<file path="config.mk">
export PLATFORM = ihp-sg13g2
export DESIGN_NAME = craft_round_constants_gen
export DESIGN_NICKNAME = d
export VERILOG_FILES = /design/src/rtl/craft_round_constants_gen_pkg.sv /design/src/rtl/craft_round_constants_gen_lfsr_step.sv /design/src/rtl/craft_round_constants_gen.sv
export SDC_FILE = /design/constraint.sdc
export NUM_CORES = 1
export LEC_CHECK = 0
export BUFFER_PORTS_ARGS = -buffer_cell sg13g2_buf_4
export CAP_MARGIN = 40
export CORE_AREA = 17 17 80 83
export DETAILED_ROUTE_END_ITERATION = 8
export DIE_AREA = 0 0 97 100
export PLACE_DENSITY = 0.71
export SYNTH_ARGS = -nofsm -noshare
export SYNTH_HDL_FRONTEND = slang
export SYNTH_HIERARCHICAL = 1
export SYNTH_SLANG_ARGS = --single-unit
</file>
<file path="constraint.sdc">
create_clock -name clk -period 1.2 [get_ports clk]
set_input_delay 0.06 -clock clk [delete_from_list [all_inputs] [get_ports clk]]
set_output_delay 0.06 -clock clk [all_outputs]
set_load 0.01 [all_outputs]
</file>
<file path="src/rtl/craft_round_constants_gen_pkg.sv">
// Shared CRAFT round-constant definitions: LFSR seeds, FSM encodings and a
// constant-evaluable helper that returns the (a4,a3) LFSR pair for any round.
package craft_defs;

    localparam logic [3:0] RC4_INIT = 4'h1;
    localparam logic [2:0] RC3_INIT = 3'h1;
    localparam int         RC_W     = 8;

    localparam logic [1:0] ST_IDLE = 2'd0;
    localparam logic [1:0] ST_RUN  = 2'd1;
    localparam logic [1:0] ST_DONE = 2'd2;

    // Forward-steps the seeds r times; the 4-bit and 3-bit LFSRs have
    // periods 15 and 7, so only r mod 15 / r mod 7 steps are applied.
    function automatic logic [6:0] craft_rc_at_round(input int r);
        logic [3:0] a4;
        logic [2:0] a3;
        a4 = RC4_INIT;
        a3 = RC3_INIT;
        for (int i = 0; i < 15; i++) begin
            if (i < (r % 15)) a4 = {a4[1] ^ a4[0], a4[3:1]};
        end
        for (int i = 0; i < 7; i++) begin
            if (i < (r % 7)) a3 = {a3[1] ^ a3[0], a3[2:1]};
        end
        return {a4, a3};
    endfunction

endpackage

</file>
<file path="src/rtl/craft_round_constants_gen_lfsr_step.sv">
// One combinational step of the paired CRAFT round-constant LFSRs,
// forward (dir=0, encrypt order) or reverse (dir=1, decrypt order).
module craft_rc_lfsr_step (
    input  logic       dir,
    input  logic [3:0] a4,
    input  logic [2:0] a3,
    output logic [3:0] n4,
    output logic [2:0] n3
);

    always_comb begin
        if (!dir) begin
            n4 = {a4[1] ^ a4[0], a4[3:1]};
            n3 = {a3[1] ^ a3[0], a3[2:1]};
        end else begin
            n4 = {a4[2:0], a4[3] ^ a4[0]};
            n3 = {a3[1:0], a3[2] ^ a3[0]};
        end
    end

endmodule

</file>
<file path="src/rtl/craft_round_constants_gen.sv">
// CRAFT round-constant generator: UNROLL constants per enabled cycle in
// encrypt or decrypt order, with start/busy/last/done sequencing.
module craft_round_constants_gen
    import craft_defs::*;
#(
    parameter int  UNROLL     = 1,
    parameter int  NUM_ROUNDS = 32,
    localparam int RIDX_W     = $clog2(NUM_ROUNDS + 1)
) (
    input  logic                     clk,
    input  logic                     rst_n,
    input  logic                     ce,
    input  logic                     start,
    input  logic                     dec,
    output logic [RC_W*UNROLL-1:0]   rc,
    output logic [RIDX_W-1:0]        round_idx,
    output logic                     busy,
    output logic                     last,
    output logic                     done
);

    if ((NUM_ROUNDS % UNROLL) != 0 || !(UNROLL == 1 || UNROLL == 2 || UNROLL == 4)) begin : g_bad_cfg
        $error("craft_round_constants_gen: UNROLL must be 1/2/4 and divide NUM_ROUNDS");
    end

    localparam logic [6:0]        DEC_INIT = craft_rc_at_round(NUM_ROUNDS - 1);
    localparam logic [6:0]        ENC_INIT = {RC4_INIT, RC3_INIT};
    localparam logic [RIDX_W-1:0] STEP     = RIDX_W'(UNROLL);
    localparam logic [RIDX_W-1:0] LAST_IDX = RIDX_W'(NUM_ROUNDS - UNROLL);

    logic [1:0]        st_p0;
    logic [3:0]        a4_p0;
    logic [2:0]        a3_p0;
    logic              dir_p0;
    logic [RIDX_W-1:0] ridx_p0;

    // Step chain: entry k is lane-0 state advanced k times; the last entry
    // is the next lane-0 state once the whole group retires.
    logic [3:0] c4 [UNROLL+1];
    logic [2:0] c3 [UNROLL+1];

    assign c4[0] = a4_p0;
    assign c3[0] = a3_p0;

    for (genvar k = 0; k < UNROLL; k++) begin : g_step
        craft_rc_lfsr_step u_step (
            .dir (dir_p0),
            .a4  (c4[k]),
            .a3  (c3[k]),
            .n4  (c4[k+1]),
            .n3  (c3[k+1])
        );
    end

    assign busy      = (st_p0 == ST_RUN);
    assign last      = busy && (ridx_p0 == LAST_IDX);
    assign done      = (st_p0 == ST_DONE);
    assign round_idx = ridx_p0;

    always_comb begin
        rc = '0;
        if (busy) begin
            for (int k = 0; k < UNROLL; k++) begin
                rc[RC_W*k +: RC_W] = {c4[k], 1'b0, c3[k]};
            end
        end
    end

    // ---- state register: the only clocked stage ----
    always_ff @(posedge clk or negedge rst_n) begin
        if (!rst_n) begin
            st_p0   <= ST_IDLE;
            a4_p0   <= 4'h0;
            a3_p0   <= 3'h0;
            dir_p0  <= 1'b0;
            ridx_p0 <= '0;
        end else if (ce) begin
            case (st_p0)
                ST_IDLE: begin
                    if (start) begin
                        st_p0            <= ST_RUN;
                        dir_p0           <= dec;
                        {a4_p0, a3_p0}   <= dec ? DEC_INIT : ENC_INIT;
                        ridx_p0          <= '0;
                    end
                end
                ST_RUN: begin
                    a4_p0 <= c4[UNROLL];
                    a3_p0 <= c3[UNROLL];
                    if (last) begin
                        st_p0   <= ST_DONE;
                        ridx_p0 <= '0;
                    end else begin
                        ridx_p0 <= ridx_p0 + STEP;
                    end
                end
                ST_DONE: st_p0 <= ST_IDLE;
                default: st_p0 <= ST_IDLE;
            endcase
        end
    end

endmodule

</file>
Yosys cells after proc, flatten, opt, wreduce, memory -nomap -nowiden
Cells that the tools add are included.

cells by class
  add/subtract/negate cells = 1
  equal/unequal tests = 5
  multiplexer cells = 14
  bitwise gates (word level) = 4
  reduce and logical (&&, ||, !) cells = 6

operators with widths
  operator             number
  $mux 6               2
  $pmux 6 s2           1
  $reduce_and 3->1     3
  $mux 4               2
  $mux 8               1
  $pmux 4 s2           1
  $mux 7               1
  $add 6x1->6 const B  1
  $eq 6x5->1 const B   1
  $mux 3               2
  $pmux 3 s2           1
  $mux 2               2
  $pmux 2 s2           1
  $xor 1x1->1          4
  $eq 2x1->1 const B   1
  $eq 2x2->1 const B   1
  $logic_not 2->1      1
  $ne 2x1->1 const B   1
  $ne 2x2->1 const B   1
  $reduce_bool 2->1    1
  $logic_and 1x1->1    1

storage, ports and cells
  register bits after elaboration = 16
  input port bits = 5
  output and inout bits = 17
  logic and storage cells = 35

Longest topological paths before layout
Gate-level depths: netlist of run 1.

  word-level depth = 4
  depth in mapped cells = 6
  mapped depth without buffers = 4

Modules after synthesis
The synthesis of run 1 kept the hierarchy.

modules (own cells, without submodules)
  module                     times used  cells an instance  area each (um^2)  sequential area each (um^2)
  craft_round_constants_gen  1           95                 1654.7            783.8
  craft_rc_lfsr_step         1           15                 221.4             0.0

Worst setup path after synthesis of run 1
Ideal clock, no wire load.

  path kind = register to register
  start point = register st_p0[0]
  end point = register a4_p0[3]
  setup time = 0.122 ns
  arrival time = 0.762 ns
  data required time = 1.078 ns
  slack = 0.316 ns
  stages on the path, launching flop included = 7
  buffers on the path = 2
  period minus slack after synthesis = 0.884 ns
  cells stage by stage = dfrbpq_1 buf_16 nand2b_2 inv_4 buf_8 mux2_1 mux2_1

on the way
  word-level cells in the longest chain between the ends = 3
  elaborated cells between the ends (all ways) = 6
  classes of those cells = eq/ne (2); mux (1); reduce/logical (3)

RTL lines
  element                      line                             source
  start: declaration           craft_round_constants_gen.sv:31  logic [1:0] st_p0;
  start signal: assignment     craft_round_constants_gen.sv:72  st_p0 <= ST_IDLE;
  start signal: assignment     craft_round_constants_gen.sv:81  st_p0 <= ST_RUN;
  start signal: assignment     craft_round_constants_gen.sv:91  st_p0 <= ST_DONE;
  $eq 2x1->1 (*)               n/a
  named net busy               craft_round_constants_gen.sv:17  output logic busy,
  $reduce_bool 2->1 (no line)  n/a
  $reduce_and 3->1 (no line)   n/a
  end signal: assignment       craft_round_constants_gen.sv:83  {a4_p0, a3_p0} <= dec ? DEC_INIT : ENC_INIT;
  end signal: assignment       craft_round_constants_gen.sv:88  a4_p0 <= c4[UNROLL];
  end: declaration             craft_round_constants_gen.sv:32  logic [3:0] a4_p0;

Mark *: on every way through the listed nets, which the timed path passes. The rest lies on a longest branch.
A chain may end at the register's enable or synchronous reset.

Final worst setup path of run 1
  start point = register st_p0[0]
  end point = output rc[4]

on the way
  word-level cells in the longest chain between the ends = 2

RTL lines
  element           line                             source
  $eq 2x1->1        craft_round_constants_gen.sv:55  assign busy = (st_p0 == ST_RUN);
  $mux 8            craft_round_constants_gen.sv:62  if (busy) begin
  end: declaration  craft_round_constants_gen.sv:15  output logic [RC_W*UNROLL-1:0] rc,

Every way passes these cells.

==> qor.yml, run 1 <==
cts_root_buffer: "buf_2"
post_synth.cell_area_avg_um2: 17.06
outcome: "finished clean"
largest_family_of_logic_cells_by_synthesized_area: "simple AND/OR/NAND/NOR gates"
fmaxAchievable_mhz: 971.1
mux_contribution_to_synthesized_area: 0.1306
max_slew_margin: 0.9096
portion_of_the_post_synthesis_area_used_by_sequential_elements: 0.4178
layout-area-overhead-vs-synth_pct: 13.25
synth-xor-area-share: 0.03095
routedLengthmetal2_um: 1798
numCtsBuffers: 5
final_min_period_over_clock_period: 0.8582
drtPass1Iterations: 4
static-leakage-power_nw: 115.1
totalNegativeSetupSlack_ps: 0
final_layout_size_suffix_gt1_frac: 0.2754
crit-reg2reg-launch: "st_p0[1]"
avgViaCountPerCell: 5.768
post-synth-top-count-cell: "dfrbpq_1"
dieArea_um2: 9700
final_util: 0.5630
type_of_origin_of_the_critical_path: "flop"
period_needed_ps: 1030
n_antenna_cell: 0
tapCellCount: 0
worst_ep_required_time_ps: 1140
grt_first_pass_wirelength_um: 5421
final_hold_viol_count: 0
ys_dominant_reg_cell: "dfrbpq_1"
worst_setup_path_end_kind: "output pin"
initial_utilization: 0.4971
syn-cell-area_um2: 1876
place.gp.congestion: 0.4725
timing.critical_path.slowest_stage_cell: "dfrbpq_1"
synth_simple_gate_area_share: 0.2137
design.portCount: 22
synth.top_cell.area_share: 0.4178
hold_class: "in -> async"
clk_slew_on_worst_s_h_paths_ps: 50
vias: 796
synth_compound_area_frac: 0.08799
die_y_um: 100
wl_um: 3241
setup.reg_to_reg.worst_slack_ps: 280
crit_path_cell_trace: "nand2b_2 > inv_4 > buf_1 > and2_1 > buf_4"
fanout_violations: 0
syn_inst: 110
critical_path_class: "reg -> out"
antenna_violating_nets_post_route: 0
cts.hold.buffers_added: 0
port-buffer-count: 20
grt_setup_unrepaired: "false"
ys.warnings.count: 4
globalRoute.totalOverflow: 0
post_synthesis_cell_type_with_the_largest_combined_area: "dfrbpq_1"
critPathTopFamily: "flip-flops"
cts_max_path_buffers: 2
synth-seq-cells: 16
first_iter_violations: 67
worst_skew_pair.late_latency_ps: 190
antenna_found_initial: 0
via_count_of_the_first_global_routing_pass: 852
crit_arrival_ps: 970
finClkSkew_ps: 7.394
floorplan.core_area_um2: 3774
detailroute.wirelength.metal4_um: 65
clock_tree_from_tritoncts: "done"
wl_metal3_um: 1377
slew_violations: 0
cts-htree-levels: 2
synth_cell_types: 30
max_stage_delay_ps: 280
detail_route.drc_violations: 0
grtUsageTotal: 0.05438
nNetsFinal: 145
pin_count_of_the_biggest_net_entering_global_routing: 9
total_power_draw_mw: 2.637
worst-slew-pin-transition_ps: 226.6
setup_viol_count_final: 0
fp-row-count: 16
post_dp_hpwl_um: 2617
p_per_area_nw_per_um2: 1241
synth.top_cells.by_area: "dfrbpq_1, mux2_1, mux2_2, buf_16, o21ai_1"
worst_ir_drop_vdd_v: 0.007118
horizontal_die_dimension_um: 97
synth_top_cells_by_count: "dfrbpq_1, inv_1, o21ai_1"
worst_setup_sp: "st_p0[0]"
clock_sink_count: 16
synthesis.nets: 115
routedWlPerCell_um: 23.49
critical_path_peak_fanout: 8
topRoutingLayerUsed: "Metal4"
drv.max_cap_violation_count: 0
buffers_and_inverters_on_the_worst_path: 3
## cells in the final DEF (no fill, tap or decap), drive strengths merged
cell type / n
o21ai: 9
xnor2: 4
nand3b: 3
nor3: 2
or2: 1
nand4: 2
nor2b: 4
buf: 33
and4: 1
nor2: 10
nand3: 5
inv: 12
nand2: 4
mux2: 13
nor4: 1
a22oi: 1
a21oi: 8
dfrbpq: 16
nand2b: 4
and3: 1
tielo: 1
and2: 3
## timing repair
action	4_1_cts	5_1_grt
hold endpoints to repair	0	0
endpoints found under the setup margin	0	2
setup buffers	0	3
resized for setup	0	0
## kinds of logic after synthesis
kind of cell / Yosys count
compound gates: 18
xor+xnor: 4
buf+inv: 17
flops: 16
mux: 13
other cells: 1
simple gates: 41
## worst register-to-register path, stage delays in order, from the launching register on
cell      delay (ps)
dfrbpq_1         220
nand2b_2         180
nor4_1           210
mux2_1           200
## worst paths after layout
kind | to | cells after the start
worst max register to register | round_idx[2] | 3
max in group asynchronous | round_idx[4] | 2
worst max-delay path | rc[4] | 5
worst min register to register | round_idx[5] | 1
min in group clk | a3_p0[1] | 3
worst min-delay path | a3_p0[1] | 1
## metal layers
layer	up-vias	GRT usage
Metal3	14	0.07786
Metal4	0	0.0005328
Metal2	345	0.1502
Metal5	-	0
Metal1	437	-
## through the flow
stage | hold slack [ps] | instance area (um2) | setup slack, ps | std cells
6_report | 43.99 | 2125 | 170.2 | 138
3_5_place_dp | 238.9 | 2058 | 233.2 | 130
4_1_cts | 38.98 | 2103 | 66.79 | 135
5_1_grt | 26.61 | 2125 | 74.72 | 138
3_3_place_gp | 235.6 | 2058 | 300.3 | 130
2_1_floorplan | 157.0 | 1876 | 316.1 | 110
## registers in the layout, summed over array words and instances, names as in the netlist
signal and count:
round_idx 6, a3_p0 3, a4_p0 4, st_p0 2
dir_p0 1
## final cells by class
type / count / area [um2]
inverter: 12 / 70.76
clock buffer: 5 / 45.36
timing repair buffer: 28 / 348.4
sequential: 16 / 783.8
fill: 221 / 1649
multi-input combinational: 76 / 869.1
tie: 1 / 7.258
## power by group
| part | switching, mW | internal [mW] |
|---|---|---|
| registers | 0.172 | 1.04 |
| logic | 0.519 | 0.709 |
| clock network | 0.116 | 0.0823 |
| total | 0.807 | 1.83 |
No activity file was read; power rests on OpenSTA's default activity.
==> run 2: changes to the inputs <==
CELL_PAD_IN_SITES_DETAIL_PLACEMENT = 0   (was default)
CELL_PAD_IN_SITES_GLOBAL_PLACEMENT = 1   (was default)
CORE_AREA = default   (was 17 17 80 83)
CORE_MARGIN = 17   (was default)
CORE_UTILIZATION = 44   (was default)
DIE_AREA = default   (was 0 0 97 100)
PLACE_DENSITY = default   (was 0.71)
PLACE_DENSITY_LB_ADDON = 0.1   (was default)
TNS_END_PERCENT = 100   (was default)
==> run 2 against run 1 <==
Clock-buffer cell count unchanged. Via count up 3.9%. Cell count down 0.72%. Critical path depth unchanged. Setup slack worse by 24 ps. Die area up 1.7%. Critical path type unchanged. Largest cell class unchanged.
==> qor.yml, run 2 (synthesized netlist as in run 1, its figures left out) <==
outcome: "finished clean"
pin_count_of_the_biggest_net_entering_global_routing: 9
design.portCount: 22
hold_class: "in -> async"
cts_root_buffer: "buf_2"
slew_violations: 0
grtUsageTotal: 0.05286
critical_path_peak_fanout: 8
tapCellCount: 0
nNetsFinal: 144
worst_r2r_endpoint: "a4_p0[1]"
routedLengthmetal2_um: 1675
final_min_period_over_clock_period: 0.8781
via_count_of_the_first_global_routing_pass: 890
crit_arrival_ps: 990
antenna_found_initial: 0
period_needed_ps: 1054
worst_setup_path_end_kind: "output pin"
worst_setup_sp: "st_p0[0]"
hold_ws_ps: 63.61
critPathTopFamily: "buffers and inverters"
cts-htree-levels: 2
clock_tree_from_tritoncts: "done"
port-buffer-count: 20
cts_max_path_buffers: 2
final_hold_viol_count: 0
dieArea_um2: 9860
timing.critical_path.slowest_stage_cell: "dfrbpq_1"
filler_cell_count: 234
initial_utilization: 0.4787
worst_ir_drop_vdd_v: 0.009702
finClkSkew_ps: 5.156
type_of_origin_of_the_critical_path: "flop"
worst_skew_pair.late_latency_ps: 180
totalNegativeSetupSlack_ps: 0
crit-reg2reg-launch: "st_p0[0]"
setup.reg_to_reg.worst_slack_ps: 270
floorplan.core_area_um2: 3919
fanout_violations: 0
grt_setup_unrepaired: "false"
buffers_and_inverters_on_the_worst_path: 3
worst-slew-pin-transition_ps: 223.0
p_per_area_nw_per_um2: 1239
mostFrequentLayoutCells: "buf_4, dfrbpq_1, inv_1"
die_y_um: 99.30
final_layout_size_suffix_gt1_frac: 0.2774
place.detailed.instances: 130
wl_metal3_um: 1568
avgViaCountPerCell: 6.036
place_worst_setup_slack_ps: 201.5
reg2reg_depth: 5
crit_path_cell_trace: "nand2b_2 > inv_4 > buf_1 > and2_1 > buf_4"
wl_um: 3249
static-leakage-power_nw: 122.5
horizontal_die_dimension_um: 99.30
final_common_cell: "buf_4"
vias: 827
clk_slew_on_worst_s_h_paths_ps: 50
cp_num_cells: 5
drv.max_cap_violation_count: 0
drtPass1Iterations: 3
post_dp_hpwl_um: 2532
worstSetupEndpoint: "rc[7]"
fin_cells: 137
worst_ep_required_time_ps: 1140
fp-row-count: 16
max_slew_margin: 0.9111
critical_path_class: "reg -> out"
numCtsBuffers: 5
setup_ws_ps: 146.3
number_of_flip_flops_under_the_largest_register_name: 6
place.gp.congestion: 0.4746
setup_viol_count_final: 0
clock_sink_count: 16
n_antenna_cell: 0
layout-area-overhead-vs-synth_pct: 12.86
antenna_violating_nets_post_route: 0
routedWlPerCell_um: 23.72
max_stage_delay_ps: 290
grt_first_pass_wirelength_um: 5392
detailroute.wirelength.metal4_um: 4
total_power_draw_mw: 2.623
first_iter_violations: 64
detail_route.drc_violations: 0
fmaxAchievable_mhz: 949.0
globalRoute.totalOverflow: 0
run 2: area by class of cell:
cell class,count,area [um2],share of cell area
Inverter,12,70.76,0.03342
Timing Repair Buffer,27,341.1,0.1611
Sequential cell,16,783.8,0.3702
Tie cell,1,7.258,0.003428
Clock buffer,5,45.36,0.02142
Multi-Input combinational cell,76,869.1,0.4105
run 2: metrics by stage:
step,cell area (um2),utilization
finish,2117,0.5403
detailed placement,2058,0.5250
global placement,2058,0.5250
global route,2117,0.5403
floorplan,1876,-
CTS,2103,0.5366
run 2: what timing repair did:
item / in CTS / in global routing
hold buffers: 0 / 0
resized for setup: 0 / 0
setup endpoints to repair: 0 / 3
setup buffers: 0 / 2
run 2: layer usage:
layer,global-route usage,part of all wire,vias to the layer above
Metal1,-,-,435
Metal2,0.1300,0.52,390
Metal3,0.08669,0.48,2
Metal4,0,0.0012,0
Metal5,0,0,-
run 2: worst min path at each step:
stage	start	cells past startpoint	slack (ps)	end
5_1_grt	rst_n	1	40	round_idx[1]
4_1_cts	rst_n	1	60	round_idx[1]
2_1_floorplan	rst_n	0	160	a3_p0[0]
6_report	rst_n	1	60	round_idx[1]
3_5_place_dp	rst_n	1	250	round_idx[1]
3_3_place_gp	rst_n	1	250	round_idx[1]
run 2: power breakdown:
| group | switching (mW) | internal, mW |
|---|---|---|
| clock network | 0.113 | 0.0823 |
| logic | 0.500 | 0.703 |
| registers | 0.186 | 1.04 |
| total | 0.799 | 1.82 |
==> run 3: changes to the inputs <==
SETUP_SLACK_MARGIN = 0.3   (was default)
==> run 3 against run 2 <==
Cell count is 15% higher. Die area unchanged. Setup slack gained 160 ps. Critical endpoint is now a4_p0[2]. Critical path depth unchanged. Combinational power up 29%.
==> qor.yml, run 3 (synthesized netlist as in run 1, its figures left out) <==
outcome: "finished clean"
setup_ws_ps: 308.3
grt_setup_unrepaired: "true"
cts_max_path_buffers: 2
hold_ws_ps: 66.89
mostFrequentLayoutCells: "buf_4, buf_1, inv_1"
avgViaCountPerCell: 5.854
totalNegativeSetupSlack_ps: 0
clk_slew_on_worst_s_h_paths_ps: 50
place.gp.congestion: 0.4746
final_layout_size_suffix_gt1_frac: 0.3861
total_power_draw_mw: 2.952
pin_count_of_the_biggest_net_entering_global_routing: 9
antenna_found_initial: 0
horizontal_die_dimension_um: 99.30
cts_root_buffer: "buf_2"
grtUsageTotal: 0.05547
grt_first_pass_wirelength_um: 5695
critical_path_class: "reg -> reg"
fp-row-count: 16
static-leakage-power_nw: 110.1
drtPass1Iterations: 4
worst_setup_path_end_kind: "flop"
fanout_violations: 0
detailed_place.area_um2: 2058
initial_utilization: 0.4787
clock_tree_from_tritoncts: "done"
max_slew_margin: 0.9114
detail_route.drc_violations: 0
fin_cells: 158
layout-area-overhead-vs-synth_pct: 28.05
numCtsBuffers: 5
worst-slew-pin-transition_ps: 222.1
type_of_origin_of_the_critical_path: "flop"
worst_skew_pair.late_latency_ps: 180
clock_sink_count: 16
antenna_violating_nets_post_route: 0
design.portCount: 22
cts-htree-levels: 2
final_util: 0.6130
final_min_period_over_clock_period: 0.7431
vias: 925
post_dp_hpwl_um: 2532
setup_viol_count_final: 0
number_of_flip_flops_under_the_largest_register_name: 6
period_needed_ps: 891.7
worst_ir_drop_vdd_v: 0.007921
via_count_of_the_first_global_routing_pass: 935
first_iter_violations: 63
die_y_um: 99.30
port-buffer-count: 20
nNetsFinal: 165
hold_class: "in -> async"
fin_area_um2: 2402
tapCellCount: 0
slew_violations: 0
p_per_area_nw_per_um2: 1229
globalRoute.totalOverflow: 0
fmaxAchievable_mhz: 1121
floorplan.core_area_um2: 3919
place.detailed.instances: 130
crit_arrival_ps: 950
worst_ep_required_time_ps: 1260
final_common_cell: "buf_4"
place_worst_setup_slack_ps: 201.5
dieArea_um2: 9860
n_antenna_cell: 0
routedWlPerCell_um: 23.46
wl_um: 3707
drv.max_cap_violation_count: 0
finClkSkew_ps: 5.276
critical_path_peak_fanout: 7
final_hold_viol_count: 0
==> run 3: what timing repair did <==
action                                  in CTS  in global routing
hold endpoints to repair                     0                  0
setup buffers                                8                 15
pin swaps                                    3                  5
endpoints found under the setup margin      15                 21
hold buffers                                 0                  0
resized for setup                           12                 15
==> run 3: area by class of cell <==
type                            count  area [um2]
Timing Repair Buffer               48       578.8
Sequential cell                    16       798.3
Clock buffer                        5       45.36
Inverter                           12       70.76
Fill cell                         218        1517
Tie cell                            1       7.258
Multi-Input combinational cell     76       901.8
==> run 3: path summary, 6_finish.rpt <==
path	from	slack (ps)	cells after the start	endpoint
max in group asynchronous	rst_n	840	2	dir_p0
max	st_p0[0]	310	5	a4_p0[2]
max reg2reg	st_p0[0]	310	5	a4_p0[2]
min in group clk	ce	80	3	a4_p0[2]
min	rst_n	70	1	round_idx[1]
min reg2reg	a4_p0[2]	340	2	a4_p0[2]
==> run 3: worst max-delay path, stage by stage, from the launching register on <==
cell      delay, ps
dfrbpq_2        210
buf_8            80
nor2_2          160
nor2_2          150
buf_1           100
o21ai_1          80
==> run 3: per-layer routing <==
layer / track usage / wire length [um]
Metal4: 0 / 40
Metal3: 0.08897 / 1625
Metal2: 0.1390 / 2041
Metal5: 0 / 0
==> run 3: where the power goes <==
group / switching [mW] / internal [mW]
Combinational: 0.637 / 0.916
Sequential: 0.147 / 1.06
Clock: 0.112 / 0.0822
